--- config.mk ---
export PLATFORM = ihp-sg13g2
export DESIGN_NAME = prm_occ_frame_loader_flat
export DESIGN_NICKNAME = d
export VERILOG_FILES = /design/src/rtl/prm_occ_frame_loader_if.sv /design/src/rtl/prm_occ_frame_loader.sv /design/src/flat_wrapper.sv
export SDC_FILE = /design/constraint.sdc
export NUM_CORES = 1
export LEC_CHECK = 0
export BUFFER_PORTS_ARGS = -buffer_cell sg13g2_buf_2
export CAP_MARGIN = 15
export CORE_MARGIN = 24
export CORE_UTILIZATION = 25
export CTS_BUF_LIST = sg13g2_buf_8
export DETAILED_ROUTE_END_ITERATION = 10
export HOLD_SLACK_MARGIN = 0.02
export SKIP_CTS_REPAIR_TIMING = 1
export SLEW_MARGIN = 20
export SYNTH_ARGS = -nofsm -noshare
export SYNTH_HDL_FRONTEND = slang
export SYNTH_SLANG_ARGS = --single-unit
export TNS_END_PERCENT = 100
--- constraint.sdc ---
create_clock -name clk -period 0.8 [get_ports clk]
set_input_delay 0.04 -clock clk [delete_from_list [all_inputs] [get_ports clk]]
set_output_delay 0.04 -clock clk [all_outputs]
set_load 0.005 [all_outputs]
--- src/rtl/prm_occ_frame_loader_if.sv ---
// Handshake bundle between the voxel-index producer, the frame loader and the result consumer.
// The master side drives the voxel beats and the result acknowledge. The slave side is the loader.
interface prm_occ_frame_loader_if #(
  parameter int IDX_W = 4,
  parameter int CNT_W = 5
);
  logic             vox_valid;
  logic             vox_ready;
  logic [IDX_W-1:0] vox_idx;
  logic             vox_last;
  logic             res_valid;
  logic             res_ready;
  logic             res_blocked;
  logic [CNT_W-1:0] res_count;
  logic             res_err;

  modport master (
    output vox_valid, vox_idx, vox_last, res_ready,
    input  vox_ready, res_valid, res_blocked, res_count, res_err
  );

  modport slave (
    input  vox_valid, vox_idx, vox_last, res_ready,
    output vox_ready, res_valid, res_blocked, res_count, res_err
  );
endinterface

--- src/rtl/prm_occ_frame_loader.sv ---
// Builds one obstacle frame of voxel indices into a shadow vector and commits it atomically to the checker inputs.
// After a settle window it samples the checker's edge_mask and reports it as a single result beat.
module prm_occ_frame_loader #(
  parameter int NUM_VOX    = 15,
  parameter int IDX_W      = 4,
  parameter int CNT_W      = 5,
  parameter int SETTLE_CYC = 2
) (
  input  logic                   clk,
  input  logic                   rst_n,
  prm_occ_frame_loader_if.slave  bus,
  output logic [NUM_VOX-1:0]     occ_vec,
  input  logic                   edge_mask_in,
  output logic                   busy
);

  localparam int SET_W = (SETTLE_CYC > 1) ? $clog2(SETTLE_CYC) : 1;

  typedef enum logic [1:0] {
    S_LOAD   = 2'd0,
    S_SETTLE = 2'd1,
    S_REPORT = 2'd2
  } state_e;

  state_e             state_q,       state_d;
  logic [NUM_VOX-1:0] shadow_q,      shadow_d;
  logic [NUM_VOX-1:0] occ_q,         occ_d;
  logic [CNT_W-1:0]   beat_cnt_q,    beat_cnt_d;
  logic               err_q,         err_d;
  logic [SET_W-1:0]   settle_q,      settle_d;
  logic               res_valid_q,   res_valid_d;
  logic               res_blocked_q, res_blocked_d;
  logic [CNT_W-1:0]   res_count_q,   res_count_d;
  logic               res_err_q,     res_err_d;

  logic               beat_fire;
  logic               idx_ok;
  logic [NUM_VOX-1:0] beat_bit;
  logic [CNT_W-1:0]   beat_cnt_inc;

  // Ready is gated by rst_n so no beat can be claimed while the loader is held in reset.
  assign bus.vox_ready = rst_n && (state_q == S_LOAD);
  assign beat_fire     = bus.vox_valid && bus.vox_ready;
  assign idx_ok        = {1'b0, bus.vox_idx} < (IDX_W + 1)'(NUM_VOX);
  assign beat_bit      = idx_ok ? (NUM_VOX'(1) << bus.vox_idx) : '0;
  assign beat_cnt_inc  = (beat_cnt_q == '1) ? beat_cnt_q : beat_cnt_q + CNT_W'(1);

  // NOTE: every signal written here gets a default first, so no path through the case can infer a latch.
  always_comb begin
    state_d       = state_q;
    shadow_d      = shadow_q;
    occ_d         = occ_q;
    beat_cnt_d    = beat_cnt_q;
    err_d         = err_q;
    settle_d      = settle_q;
    res_valid_d   = res_valid_q;
    res_blocked_d = res_blocked_q;
    res_count_d   = res_count_q;
    res_err_d     = res_err_q;

    unique case (state_q)
      S_LOAD: begin
        if (beat_fire) begin
          beat_cnt_d = beat_cnt_inc;
          err_d      = err_q || !idx_ok;
          if (bus.vox_last) begin
            occ_d    = shadow_q | beat_bit;
            shadow_d = '0;
            settle_d = SET_W'(SETTLE_CYC - 1);
            state_d  = S_SETTLE;
          end else begin
            shadow_d = shadow_q | beat_bit;
          end
        end
      end
      S_SETTLE: begin
        if (settle_q == '0) begin
          res_blocked_d = edge_mask_in;
          res_count_d   = beat_cnt_q;
          res_err_d     = err_q;
          res_valid_d   = 1'b1;
          beat_cnt_d    = '0;
          err_d         = 1'b0;
          state_d       = S_REPORT;
        end else begin
          settle_d = settle_q - SET_W'(1);
        end
      end
      S_REPORT: begin
        if (bus.res_ready) begin
          res_valid_d = 1'b0;
          state_d     = S_LOAD;
        end
      end
      default: state_d = S_LOAD;
    endcase
  end

  // NOTE: state updates use non-blocking assignments so every register samples pre-edge values.
  // NOTE: the shadow vector is reset along with the control state; a reset must discard any half-built frame.
  always_ff @(posedge clk or negedge rst_n) begin
    if (!rst_n) begin
      state_q       <= S_LOAD;
      shadow_q      <= '0;
      occ_q         <= '0;
      beat_cnt_q    <= '0;
      err_q         <= 1'b0;
      settle_q      <= '0;
      res_valid_q   <= 1'b0;
      res_blocked_q <= 1'b0;
      res_count_q   <= '0;
      res_err_q     <= 1'b0;
    end else begin
      state_q       <= state_d;
      shadow_q      <= shadow_d;
      occ_q         <= occ_d;
      beat_cnt_q    <= beat_cnt_d;
      err_q         <= err_d;
      settle_q      <= settle_d;
      res_valid_q   <= res_valid_d;
      res_blocked_q <= res_blocked_d;
      res_count_q   <= res_count_d;
      res_err_q     <= res_err_d;
    end
  end

  assign occ_vec         = occ_q;
  assign busy            = (state_q == S_SETTLE) || (state_q == S_REPORT);
  assign bus.res_valid   = res_valid_q;
  assign bus.res_blocked = res_blocked_q;
  assign bus.res_count   = res_count_q;
  assign bus.res_err     = res_err_q;

endmodule
--- src/flat_wrapper.sv ---
// flat-port wrapper written by rule: the top's interface ports become plain ports
module prm_occ_frame_loader_flat 
#(
  parameter int NUM_VOX    = 15,
  parameter int IDX_W      = 4,
  parameter int CNT_W      = 5,
  parameter int SETTLE_CYC = 2
)
  (clk, rst_n, occ_vec, edge_mask_in, busy, bus_vox_valid, bus_vox_idx, bus_vox_last, bus_res_ready, bus_vox_ready, bus_res_valid, bus_res_blocked, bus_res_count, bus_res_err);
  prm_occ_frame_loader_if #(.IDX_W(IDX_W), .CNT_W(CNT_W)) bus_i ();
  input  logic clk;
  input  logic rst_n;
  output logic [NUM_VOX-1:0] occ_vec;
  input  logic edge_mask_in;
  output logic busy;
  input wire logic [$bits(bus_i.vox_valid)-1:0] bus_vox_valid;
  input wire logic [$bits(bus_i.vox_idx)-1:0] bus_vox_idx;
  input wire logic [$bits(bus_i.vox_last)-1:0] bus_vox_last;
  input wire logic [$bits(bus_i.res_ready)-1:0] bus_res_ready;
  output wire logic [$bits(bus_i.vox_ready)-1:0] bus_vox_ready;
  output wire logic [$bits(bus_i.res_valid)-1:0] bus_res_valid;
  output wire logic [$bits(bus_i.res_blocked)-1:0] bus_res_blocked;
  output wire logic [$bits(bus_i.res_count)-1:0] bus_res_count;
  output wire logic [$bits(bus_i.res_err)-1:0] bus_res_err;
  assign bus_i.vox_valid = bus_vox_valid;
  assign bus_i.vox_idx = bus_vox_idx;
  assign bus_i.vox_last = bus_vox_last;
  assign bus_i.res_ready = bus_res_ready;
  assign bus_vox_ready = bus_i.vox_ready;
  assign bus_res_valid = bus_i.res_valid;
  assign bus_res_blocked = bus_i.res_blocked;
  assign bus_res_count = bus_i.res_count;
  assign bus_res_err = bus_i.res_err;
  prm_occ_frame_loader #(.NUM_VOX(NUM_VOX), .IDX_W(IDX_W), .CNT_W(CNT_W), .SETTLE_CYC(SETTLE_CYC)) u_core (.clk(clk), .rst_n(rst_n), .bus(bus_i), .occ_vec(occ_vec), .edge_mask_in(edge_mask_in), .busy(busy));
endmodule
* Yosys cells after proc, flatten, opt, wreduce, memory -nomap -nowiden *
Index checks and enable logic that the tools add are counted.

word-level totals
  logic and storage cells = 61
  output and inout bits = 25
  bits in registers = 47
  bits of input ports = 10

cells by class
  muxes and demuxes = 21
  shift operators = 1
  equal/unequal tests = 8
  bitwise gates (word level) = 2
  magnitude comparators = 1
  reductions and logical operators = 16
  add/sub/neg operators = 2

operator list
  operator                number
  $mux W15                2
  $mux W5                 3
  $or A15 B15 Y15         1
  $shl A1 B4 Y15 const A  1
  $reduce_and A3 Y1       4
  $pmux W5 S2             1
  $mux W2                 4
  $ne A2 B2 Y1 const B    4
  $reduce_and A4 Y1       2
  $mux W1                 7
  $pmux W1 S2             3
  $pmux W2 S3             1
  $add A5 B1 Y5 const B   1
  $eq A5 B5 Y1 const B    1
  $lt A4 B4 Y1 const B    1
  $reduce_and A2 Y1       2
  $reduce_bool A2 Y1      2
  $eq A2 B1 Y1 const B    1
  $eq A2 B2 Y1 const B    1
  $logic_and A1 B1 Y1     2
  $logic_not A2 Y1        1
  $logic_or A1 B1 Y1      2
  $ne A2 B1 Y1 const B    1
  $logic_not A1 Y1        1
  2 further kinds         2

* Depth between registers and ports, before layout *
Gate-level depths: netlist of run 1.

  depth in word-level cells = 5
  depth in mapped cells = 7
  depth with buffers taken out = 4

* Worst setup path before layout of run 1 *
No wires, ideal clock.

  path kind = reg-to-reg
  start point = register u_core.state_q[1]
  end point = register u_core.res_count_q[3], in the netlist u_core.bus.res_count[3]
  setup time = 0.122 ns
  stages on the path, launching flop included = 5
  buffers on the path = 1
  slack = -0.064 ns
  arrival time = 0.742 ns
  clock period less this slack = 0.864 ns
  data required time = 0.678 ns
  cell sequence = dfrbpq_1 nand2b_2 nor2_2 buf_8 mux2_1

between the ends
  cells in the longest elaborated chain, start to end = 2

RTL lines
  what                                line                         RTL
  from (decl)                         prm_occ_frame_loader.sv:25   state_e state_q, state_d;
  from (signal assigned)              prm_occ_frame_loader.sv:114  state_q <= state_d;
  $eq A2 B1 Y1                        prm_occ_frame_loader.sv:61   unique case (state_q)
  $reduce_and A2 Y1 (no source line)  n/a
  to (signal assigned)                prm_occ_frame_loader.sv:122  res_count_q <= res_count_d;
  to (decl)                           prm_occ_frame_loader.sv:33   logic [CNT_W-1:0] res_count_q, res_count_d;

No other way between the ends.
A chain may end at the register's enable or synchronous reset.

* Final worst setup path of run 1 *
  start point = register u_core.state_q[1]
  end point = register u_core.occ_q[4], in the netlist u_core.occ_vec[4]

between the ends
  cells in the longest elaborated chain, start to end = 4

RTL lines
  what                                    line                                                    RTL
  $logic_not A2 Y1 (*)                    prm_occ_frame_loader.sv:42, prm_occ_frame_loader.sv:61
  $logic_and A1 B1 Y1                     prm_occ_frame_loader.sv:42                              assign bus.vox_ready = rst_n && (state_q == S_LOAD);
  $logic_and A1 B1 Y1                     prm_occ_frame_loader.sv:43                              assign beat_fire = bus.vox_valid && bus.vox_ready;
  $reduce_and A3 Y1 (no source line) (*)  n/a
  to (signal assigned)                    prm_occ_frame_loader.sv:105                             occ_q <= '0;
  to (signal assigned)                    prm_occ_frame_loader.sv:116                             occ_q <= occ_d;
  to (decl)                               prm_occ_frame_loader.sv:27                              logic [NUM_VOX-1:0] occ_q, occ_d;

Mark *: on every way between the ends. The rest lies on a longest branch, timed or not.

==> results of run 1 <==
stage by stage:
stage | hold slack (ns) | cell area [sq um] | std cells
after floorplan | 0.1213 | 3870 | 199
after global placement | 0.1979 | 4436 | 264
after detailed placement | 0.2021 | 4436 | 264
after CTS | 0.01435 | 4687 | 280
after global routing | 0.05738 | 4861 | 286
final | 0.06283 | 4861 | 286
registers in the layout, summed over array words and instances (netlist names):
register / count
u_core.bus.res_err: 1
u_core.bus.res_count: 5
u_core.err_q: 1
u_core.shadow_q: 15
u_core.settle_q: 1
u_core.beat_cnt_q: 5
u_core.bus.res_blocked: 1
u_core.occ_vec: 15
u_core.bus.res_valid: 1
u_core.state_q: 2
final cells by class:
cell class	instances	area (sq um)
repair buffers	80	901.8
inverters	8	43.55
clock buffers	9	212.3
multi-input cells	135	1359
flip-flops and latches	47	2306
fillers	989	10180
clock inverters	7	38.10
placed cells by master, fill, tap and decap left out:
master / n
nor2_1: 5
dfrbpq_2: 2
buf_1: 27
or2_1: 1
and4_1: 2
nor2b_2: 3
nand2_1: 17
buf_2: 40
dfrbpq_1: 45
nand2b_2: 1
nand2b_1: 1
and2_2: 3
a21o_1: 3
a22oi_1: 1
and3_1: 4
nand2_2: 2
inv_1: 15
nor2b_1: 2
and3_2: 2
and2_1: 4
buf_16: 2
a21oi_1: 32
a21oi_2: 3
nor3_1: 3
dlygate4sd3_1: 1
buf_8: 19
mux2_1: 7
nor2_2: 13
nand3_1: 6
o21ai_1: 20
worst min path at each step:
stage                                               endpoint  slack (ns)          start  cells past startpoint
final                     u_core.bus.res_blocked$_DFFE_PN0P_        0.06   edge_mask_in                      2
after global routing      u_core.bus.res_blocked$_DFFE_PN0P_        0.06   edge_mask_in                      2
after CTS                      u_core.state_q[1]$_DFFE_PN0P_        0.01  bus_res_ready                      2
after detailed placement       u_core.state_q[1]$_DFFE_PN0P_        0.20  bus_res_ready                      2
after global placement         u_core.state_q[1]$_DFFE_PN0P_        0.20  bus_res_ready                      2
after floorplan                u_core.state_q[1]$_DFFE_PN0P_        0.12  bus_res_ready                      1
routing by layer:
layer	vias up	part of all wire, %	track usage [%]
Metal1	887	-	-
Metal2	692	56	8.333
Metal3	14	43	5.303
Metal4	0	1.0	0
Metal5	-	0	0
cell families (layout without fill, tap and decap cells):
logic type,count (synthesis),after routing,share of synthesized area [%]
muxes,7,7,3.285
AOI/OAI and AO/OA,59,59,14.17
and+or+nand+nor,69,69,16.89
buffers and inverters,17,104,6.100
DFF,47,47,59.55
power by group through the flow:
stage	registers [uW]	logic (uW)	clock network [uW]
global placement	4650	1680	0
detailed placement	4660	1710	0
floorplan	4630	823	0
global route	4700	1960	1580
finish	4620	1740	1440
CTS	4630	1720	1480
==> results.json, run 1 <==
{
  "grt_max_degree": 9,
  "routed-wl-metal3_microns": 3077,
  "synth.cells.most_frequent": "47 x dfrbpq_1, 35 x a21oi_1, 20 x o21ai_1",
  "synth_area_leaders": "dfrbpq_1 60%, a21oi_1 8.2%, o21ai_1 4.7%",
  "place.gp.congestion": 0.4676,
  "totalWireLength_microns": 7086,
  "worstReg2RegStart": "u_core.state_q[1]$_DFFE_PN0P_",
  "crit_path_end": "u_core.occ_vec[4]$_DFFE_PN0P_",
  "wl_metal2_microns": 3936,
  "criticalPathCategory": "flop to flop",
  "rsz0062_at_grt": "yes",
  "synth_nets": 209,
  "crit_slowest_cell": "dfrbpq_2",
  "clockRootBuffer": "buf_8",
  "p_clk_share_pct": 18.5,
  "io_pins": 35,
  "cp_num_cells": 5,
  "cp_cell_sequence": "nor2_2 -> nand3_1 -> buf_8 -> buf_16 -> o21ai_1",
  "crit_fanout": 8,
  "worst_setup_path_start_kind": "flop",
  "comb_power_share_pct": 22.3,
  "r2r_cells": 5,
  "ys_seq_elements": 47,
  "synth_ff_type": "dfrbpq_1",
  "cts-htree-levels": 3,
  "yosysSeqAreaShare_pct": 59.55,
  "syn2layout_area_growth_pct": 25.72,
  "dieArea_sq_mm": 0.02971,
  "tritoncts": "done",
  "place_ws_ns": -0.07262,
  "grt_pass1_vias": 1726,
  "drive_above_1_share_pct": 31.47,
  "die_x_microns": 172.4,
  "max_cap_violations": 0,
  "routedWlPerCell_microns": 24.78,
  "drv_fanout": 0,
  "viasPerCell": 5.570,
  "ys_warn_count": 1,
  "p_total_uw": 7804,
  "synth_area_sq_mm": 0.003866,
  "postSynthCellCount": 199,
  "core-area_sq_mm": 0.01504,
  "dr.pass1.iters": 4,
  "cp.arrival_ns": 0.89,
  "cp_top_family": "simple AND/OR/NAND/NOR gates",
  "timing.setup.tns_ns": -0.9916,
  "yosysMostFrequentCell": "dfrbpq_1",
  "portBuffers": 34,
  "fmax_mhz": 1175,
  "startpoint": "u_core.state_q[1]$_DFFE_PN0P_",
  "violations": "negative setup slack",
  "fin_skew_ns": 0.001534,
  "peakVddDrop_v": 0.02823,
  "p_leak_uw": 0.6648,
  "fin_util_pct": 32.32,
  "crit_path_end_kind": "flop",
  "final_antenna_net_count": 0,
  "vias": 1593,
  "avgSynthCellArea_sq_um": 19.43,
  "wl_metal4_microns": 71,
  "synth_cell_type_count": 25,
  "switching_share_pct": 21.23,
  "tightest_slew_ns": 0.2553,
  "crit_buf_inv": 2,
  "status": "finished with violations",
  "relSlewSlack_pct": 89.82,
  "drtIter0Drc": 39,
  "cp.required_ns": 0.84,
  "synth.largest_area_cell": "dfrbpq_1",
  "grt_usage_pct": 3.325,
  "finalHoldViolCount": 0,
  "net-switching-power_uw": 1657,
  "overflow": 0,
  "pwr-share-seq_pct": 59.2,
  "max_stage_delay_ns": 0.19,
  "timing.final.ws_setup_ns": -0.05088,
  "drcViolationCount": 0,
  "power.density_mw_per_mm2": 1605,
  "setup-violations-final": 39,
  "start_util_pct": 25.71,
  "clk_pin_slew_ns": 0.03,
  "dpl.hpwl_microns": 5584,
  "fin_nets": 291,
  "insertedDiodeCount": 0,
  "r2r_setup_slack_ns": -0.05,
  "clockBufferDepth": 2,
  "die_y_microns": 172.4,
  "cts_sinks": 47,
  "hp-class": "input pin to flop",
  "clk_latency_ns": 0.17,
  "p_int_uw": 6146,
  "synth_top_area_share_pct": 59.55,
  "taps": 0,
  "r2r-end": "u_core.occ_vec[4]$_DFFE_PN0P_",
  "grt_pass1_wl_microns": 10840,
  "rows": 32,
  "antenna_found_initial": 0,
  "numCtsBuffers": 9,
  "drv_slew": 0,
  "period_minus_slack_ns": 0.8509,
  "fin_crit_sh_pct": 106.4
}
Note: power is estimated with default switching activity, not from simulation.
==> run 2: changes to the inputs <==
--- a/config.mk
+++ b/config.mk
@@ -5,11 +5,11 @@
 export SDC_FILE = /design/constraint.sdc
 export NUM_CORES = 1
 export LEC_CHECK = 0
+export ABC_CLOCK_PERIOD_IN_PS = 800
 export BUFFER_PORTS_ARGS = -buffer_cell sg13g2_buf_2
 export CAP_MARGIN = 15
 export CORE_MARGIN = 24
 export CORE_UTILIZATION = 25
-export CTS_BUF_LIST = sg13g2_buf_8
 export DETAILED_ROUTE_END_ITERATION = 10
 export HOLD_SLACK_MARGIN = 0.02
 export SKIP_CTS_REPAIR_TIMING = 1
==> run 2 against run 1 <==
Against the previous run: the run still ends with negative setup slack unresolved; register-to-register slack barely moved; via count grew 1.1%; sequential share of layout area grew 0.87 points; highest routed layer unchanged.
==> results.json, run 2 (synthesized netlist as in run 1, its figures left out) <==
{
  "path_common_cell": "buf_8",
  "die_x_microns": 172.4,
  "fillCellCount": 999,
  "drcViolationCount": 0,
  "regArea_sq_mm": 0.002306,
  "taps": 0,
  "numCtsBuffers": 9,
  "core-area_sq_mm": 0.01504,
  "io_pins": 35,
  "crit_slowest_cell": "dfrbpq_2",
  "cts_sinks": 47,
  "place.gp.congestion": 0.4676,
  "drv_slew": 0,
  "power.density_mw_per_mm2": 1539,
  "antenna_found_initial": 0,
  "setup-violations-final": 41,
  "final_antenna_net_count": 0,
  "period_minus_slack_ns": 0.8514,
  "criticalPathCategory": "flop to flop",
  "insertedDiodeCount": 0,
  "worst_setup_path_start_kind": "flop",
  "clockRootBuffer": "buf_4",
  "cp.required_ns": 0.90,
  "rows": 32,
  "p_total_uw": 7346,
  "start_util_pct": 25.71,
  "hold-worst-slack_ns": 0.1045,
  "stdcell_count": 287,
  "fin_skew_ns": 0.004611,
  "grt_pass1_wl_microns": 10770,
  "peakVddDrop_v": 0.01504,
  "grt_usage_pct": 3.314,
  "viasPerCell": 5.613,
  "status": "finished with violations",
  "grt_max_degree": 9,
  "finalHoldViolCount": 0,
  "timing.final.ws_setup_ns": -0.05141,
  "cp.arrival_ns": 0.95,
  "tritoncts": "done",
  "clockBufferDepth": 2,
  "clk_pin_slew_ns": 0.05,
  "crit_path_end_kind": "flop",
  "dp_cells": 264,
  "fin_crit_sh_pct": 106.4,
  "cp_cell_sequence": "nor2_2 -> nand3_1 -> buf_8 -> buf_8 -> o21ai_1",
  "dr.pass1.iters": 4,
  "vias": 1611,
  "final_cell_mix": "45 x dfrbpq_1, 40 x buf_2, 33 x buf_1",
  "drive_above_1_share_pct": 31.01,
  "fin_util_pct": 31.74,
  "hp-class": "input pin to flop",
  "totalWireLength_microns": 7066,
  "multi_input_area_sq_mm": 0.001357,
  "drv_fanout": 0,
  "dieArea_sq_mm": 0.02971,
  "portBuffers": 34,
  "tightest_slew_ns": 0.2529,
  "layout_commonest_cell": "dfrbpq_1",
  "routedWlPerCell_microns": 24.62,
  "crit_fanout": 7,
  "overflow": 0,
  "p_leak_uw": 0.6660,
  "max_cap_violations": 0,
  "rsz0062_at_grt": "yes",
  "syn2layout_area_growth_pct": 23.46,
  "violations": "negative setup slack",
  "fin_nets": 292,
  "relSlewSlack_pct": 89.91,
  "clk_latency_ns": 0.23,
  "max_stage_delay_ns": 0.20,
  "grt_pass1_vias": 1718,
  "die_y_microns": 172.4,
  "dpl.hpwl_microns": 5584,
  "cts-htree-levels": 3,
  "fmax_mhz": 1175,
  "drtIter0Drc": 55
}
[run 2: critical path, delay by kind of cell, from the launching register on]
kind / cells / cell delay, ns
and+or+nand+nor: 2 / 0.23
AOI/OAI and AO/OA: 1 / 0.08
DFF: 1 / 0.20
buffers and inverters: 2 / 0.21
[run 2: layer usage]
| metal | GRT usage, % | vias up | wire length, microns | part of all wire, % |
|---|---|---|---|---|
| Metal1 | - | 895 | - | - |
| Metal2 | 8.518 | 700 | 3956 | 56 |
| Metal3 | 5.124 | 16 | 3067 | 43 |
| Metal4 | 0 | 0 | 42 | 0.59 |
| Metal5 | 0 | - | 0 | 0 |
[run 2: path summary, 6_finish.rpt]
| kind | from | end | slack, ns | cells past startpoint |
|---|---|---|---|---|
| setup / recovery | u_core.state_q[1]$_DFFE_PN0P_ | u_core.occ_vec[12]$_DFFE_PN0P_ | -0.05 | 5 |
| hold / removal | bus_vox_last | u_core.settle_q$_DFFE_PN0P_ | 0.10 | 3 |
| setup reg to reg | u_core.state_q[1]$_DFFE_PN0P_ | u_core.occ_vec[12]$_DFFE_PN0P_ | -0.05 | 5 |
| hold reg to reg | u_core.occ_vec[0]$_DFFE_PN0P_ | u_core.occ_vec[0]$_DFFE_PN0P_ | 0.28 | 2 |
| max in group asynchronous | rst_n | u_core.occ_vec[1]$_DFFE_PN0P_ | 0.23 | 4 |
| min in group asynchronous | rst_n | u_core.beat_cnt_q[0]$_DFFE_PN0P_ | 0.25 | 3 |
[run 2: through the flow]
step                setup TNS [ns]  cell area (sq um)  setup slack, ns
floorplan                  -0.5753               3870         -0.04805
global placement           -0.5804               4436         -0.02585
detailed placement          -1.382               4436         -0.07262
CTS                         -2.139               4616          -0.1000
global route                -3.945               4774          -0.1263
finish                      -1.175               4774         -0.05141
[run 2: area by class of cell]
| class | count | area share, % |
|---|---|---|
| Clock buffer | 15 | 3.649 |
| Clock inverter | 1 | 0.1140 |
| Inverter | 8 | 0.9122 |
| Multi-Input combinational cell | 135 | 28.43 |
| Sequential cell | 47 | 48.31 |
| Timing Repair Buffer | 81 | 18.59 |
[run 2: power by group]
part / switching [uW] / internal [uW] / total (uW)
clock: 515 / 501 / 1020
sequential: 282 / 4320 / 4600
combinational: 781 / 945 / 1730
==> run 3: changes to the inputs <==
--- a/config.mk
+++ b/config.mk
@@ -12,6 +12,7 @@
 export CORE_UTILIZATION = 25
 export DETAILED_ROUTE_END_ITERATION = 10
 export HOLD_SLACK_MARGIN = 0.02
+export PLACE_DENSITY = 0.49
 export SKIP_CTS_REPAIR_TIMING = 1
 export SLEW_MARGIN = 20
 export SYNTH_ARGS = -nofsm -noshare
==> run 3 against run 2 <==
Against the previous run: the flow still finishes with violations (negative setup slack); cell count increased by 2.1%; clock-buffer cell count unchanged; via count increased by 1.9%; global-route usage up 0.19 points; clock skew up 0.0022 ns; worst setup slack better by 0.0058 ns; clock power barely moved; register-to-register slack about the same; final area down 1.0%; fmax rose by 0.69%; non-clock buffer count increased by 6; critical endpoint is now u_core.shadow_q[1]$_DFFE_PN0P_; largest cell class unchanged; largest power group unchanged.
==> results.json, run 3 (synthesized netlist as in run 1, its figures left out) <==
{
  "worstReg2RegStart": "u_core.state_q[1]$_DFFE_PN0P_",
  "viasPerCell": 5.604,
  "place_ws_ns": -0.04805,
  "final_cell_mix": "47 x buf_2, 45 x dfrbpq_1, 35 x buf_1",
  "comb_power_share_pct": 23.0,
  "core-area_sq_mm": 0.01504,
  "p_int_uw": 5728,
  "grt_usage_pct": 3.500,
  "totalWireLength_microns": 7318,
  "portBuffers": 34,
  "power.density_mw_per_mm2": 1550,
  "min_to": "u_core.shadow_q[2]$_DFFE_PN0P_",
  "relSlewSlack_pct": 91.33,
  "fillCellCount": 1007,
  "switching_share_pct": 21.75,
  "net-switching-power_uw": 1592,
  "dr.pass1.iters": 4,
  "layout_commonest_cell": "buf_2",
  "p_total_uw": 7321,
  "period_minus_slack_ns": 0.8456,
  "hold_start": "bus_vox_last",
  "r2r-end": "u_core.shadow_q[1]$_DFFE_PN0P_",
  "cp_top_family": "simple AND/OR/NAND/NOR gates",
  "use_metal3_pct": 5.469,
  "die_x_microns": 172.4,
  "grt_use_metal2_pct": 8.918,
  "p_leak_uw": 0.6655,
  "status": "finished with violations",
  "hp-class": "input pin to flop",
  "clk_latency_ns": 0.23,
  "rows": 32,
  "numCtsBuffers": 9,
  "overflow": 0,
  "routedWlPerCell_microns": 24.98,
  "fin_skew_ns": 0.006799,
  "grt_pass1_vias": 1802,
  "worst_setup_path_start_kind": "flop",
  "fin_util_pct": 31.42,
  "clockBufferDepth": 2,
  "violations": "negative setup slack",
  "rsz0062_at_grt": "yes",
  "place.gp.congestion": 0.4569,
  "start_util_pct": 25.71,
  "crit_slowest_cell": "dfrbpq_2",
  "crit_buf_inv": 1,
  "p_clk_share_pct": 14.1,
  "fin_crit_sh_pct": 105.7,
  "syn2layout_area_growth_pct": 22.20,
  "taps": 0,
  "criticalPathCategory": "flop to flop",
  "drive_above_1_share_pct": 30.72,
  "holdPathStages": 3,
  "cts-htree-levels": 3,
  "wl_metal2_microns": 4096,
  "peakVddDrop_v": 0.01141,
  "fin_nets": 298,
  "grt_max_degree": 9,
  "io_pins": 35,
  "clk_pin_slew_ns": 0.05,
  "grt_busiest_layer": "Metal2",
  "hold-worst-slack_ns": 0.1199,
  "timing.final.ws_setup_ns": -0.04557,
  "final_antenna_net_count": 0,
  "r2r_cells": 5,
  "cts_sinks": 47,
  "wl_metal4_microns": 8,
  "dp_cells": 270,
  "grt_pass1_wl_microns": 11330,
  "max_stage_delay_ns": 0.20,
  "die_y_microns": 172.4,
  "pwr-share-seq_pct": 62.8,
  "routed-wl-metal3_microns": 3213,
  "drcViolationCount": 0,
  "cp.required_ns": 0.92,
  "insertedDiodeCount": 0,
  "crit_fanout": 6,
  "cp_cell_sequence": "nor2_2 -> and2_2 -> and2_2 -> buf_8 -> a21oi_1",
  "tightest_slew_ns": 0.2174,
  "startpoint": "u_core.state_q[1]$_DFFE_PN0P_",
  "stdcell_count": 293,
  "vias": 1642,
  "path_common_cell": "and2_2",
  "drv_fanout": 0,
  "setup-violations-final": 38,
  "max_cap_violations": 0,
  "crit_path_end_kind": "flop",
  "tritoncts": "done",
  "grt_use_metal4_pct": 0,
  "antenna_found_initial": 0,
  "drv_slew": 0,
  "clockRootBuffer": "buf_4",
  "dieArea_sq_mm": 0.02971,
  "cp.arrival_ns": 0.96,
  "r2r_setup_slack_ns": -0.05,
  "dpl.hpwl_microns": 5757,
  "drtIter0Drc": 52,
  "finalHoldViolCount": 0,
  "fmax_mhz": 1183
}
-- run 3: power groups by stage --
stage	combinational [uW]	sequential, uW	clock (uW)
final	1690	4600	1030
after global routing	1920	4670	1140
after CTS	1670	4620	1070
after detailed placement	1660	4670	0
after global placement	1650	4650	0
after floorplan	823	4630	0
-- run 3: tightest hold or removal path, stage by stage --
cell	delay (ns)
buf_2	0.06
and2_2	0.16
nor2_1	0.06
-- run 3: worst max path at each step --
stage | cells after the start | to | slack (ns)
2_1_floorplan | 4 | u_core.bus.res_count[3]$_DFFE_PN0P_ | -0.05
3_3_place_gp | 4 | u_core.bus.res_count[4]$_DFFE_PN0P_ | -0.04
3_5_place_dp | 5 | u_core.shadow_q[0]$_DFFE_PN0P_ | -0.05
4_1_cts | 4 | busy | -0.08
5_1_grt | 5 | u_core.beat_cnt_q[2]$_DFFE_PN0P_ | -0.11
6_report | 5 | u_core.shadow_q[1]$_DFFE_PN0P_ | -0.05
-- run 3: metal layers --
metal,vias up,part of all wire (%)
Metal4,0,0.11
Metal5,-,0
Metal2,736,56
Metal1,900,-
Metal3,6,44
-- run 3: final cells by class --
type                            instances  area, sq um  area share, %
Sequential cell                        47         2306          48.81
Multi-Input combinational cell        135         1341          28.38
Timing Repair Buffer                   87        854.6          18.09
Clock buffer                           15        174.2          3.687
Inverter                                8        43.55         0.9217
Clock inverter                          1        5.443         0.1152
-- run 3: metrics by stage --
| step | instance area [sq um] | setup TNS [ns] |
|---|---|---|
| finish | 4725 | -0.8833 |
| floorplan | 3870 | -0.5753 |
| global route | 4725 | -3.356 |
| global placement | 4422 | -0.7697 |
| CTS | 4601 | -1.577 |
| detailed placement | 4422 | -1.080 |
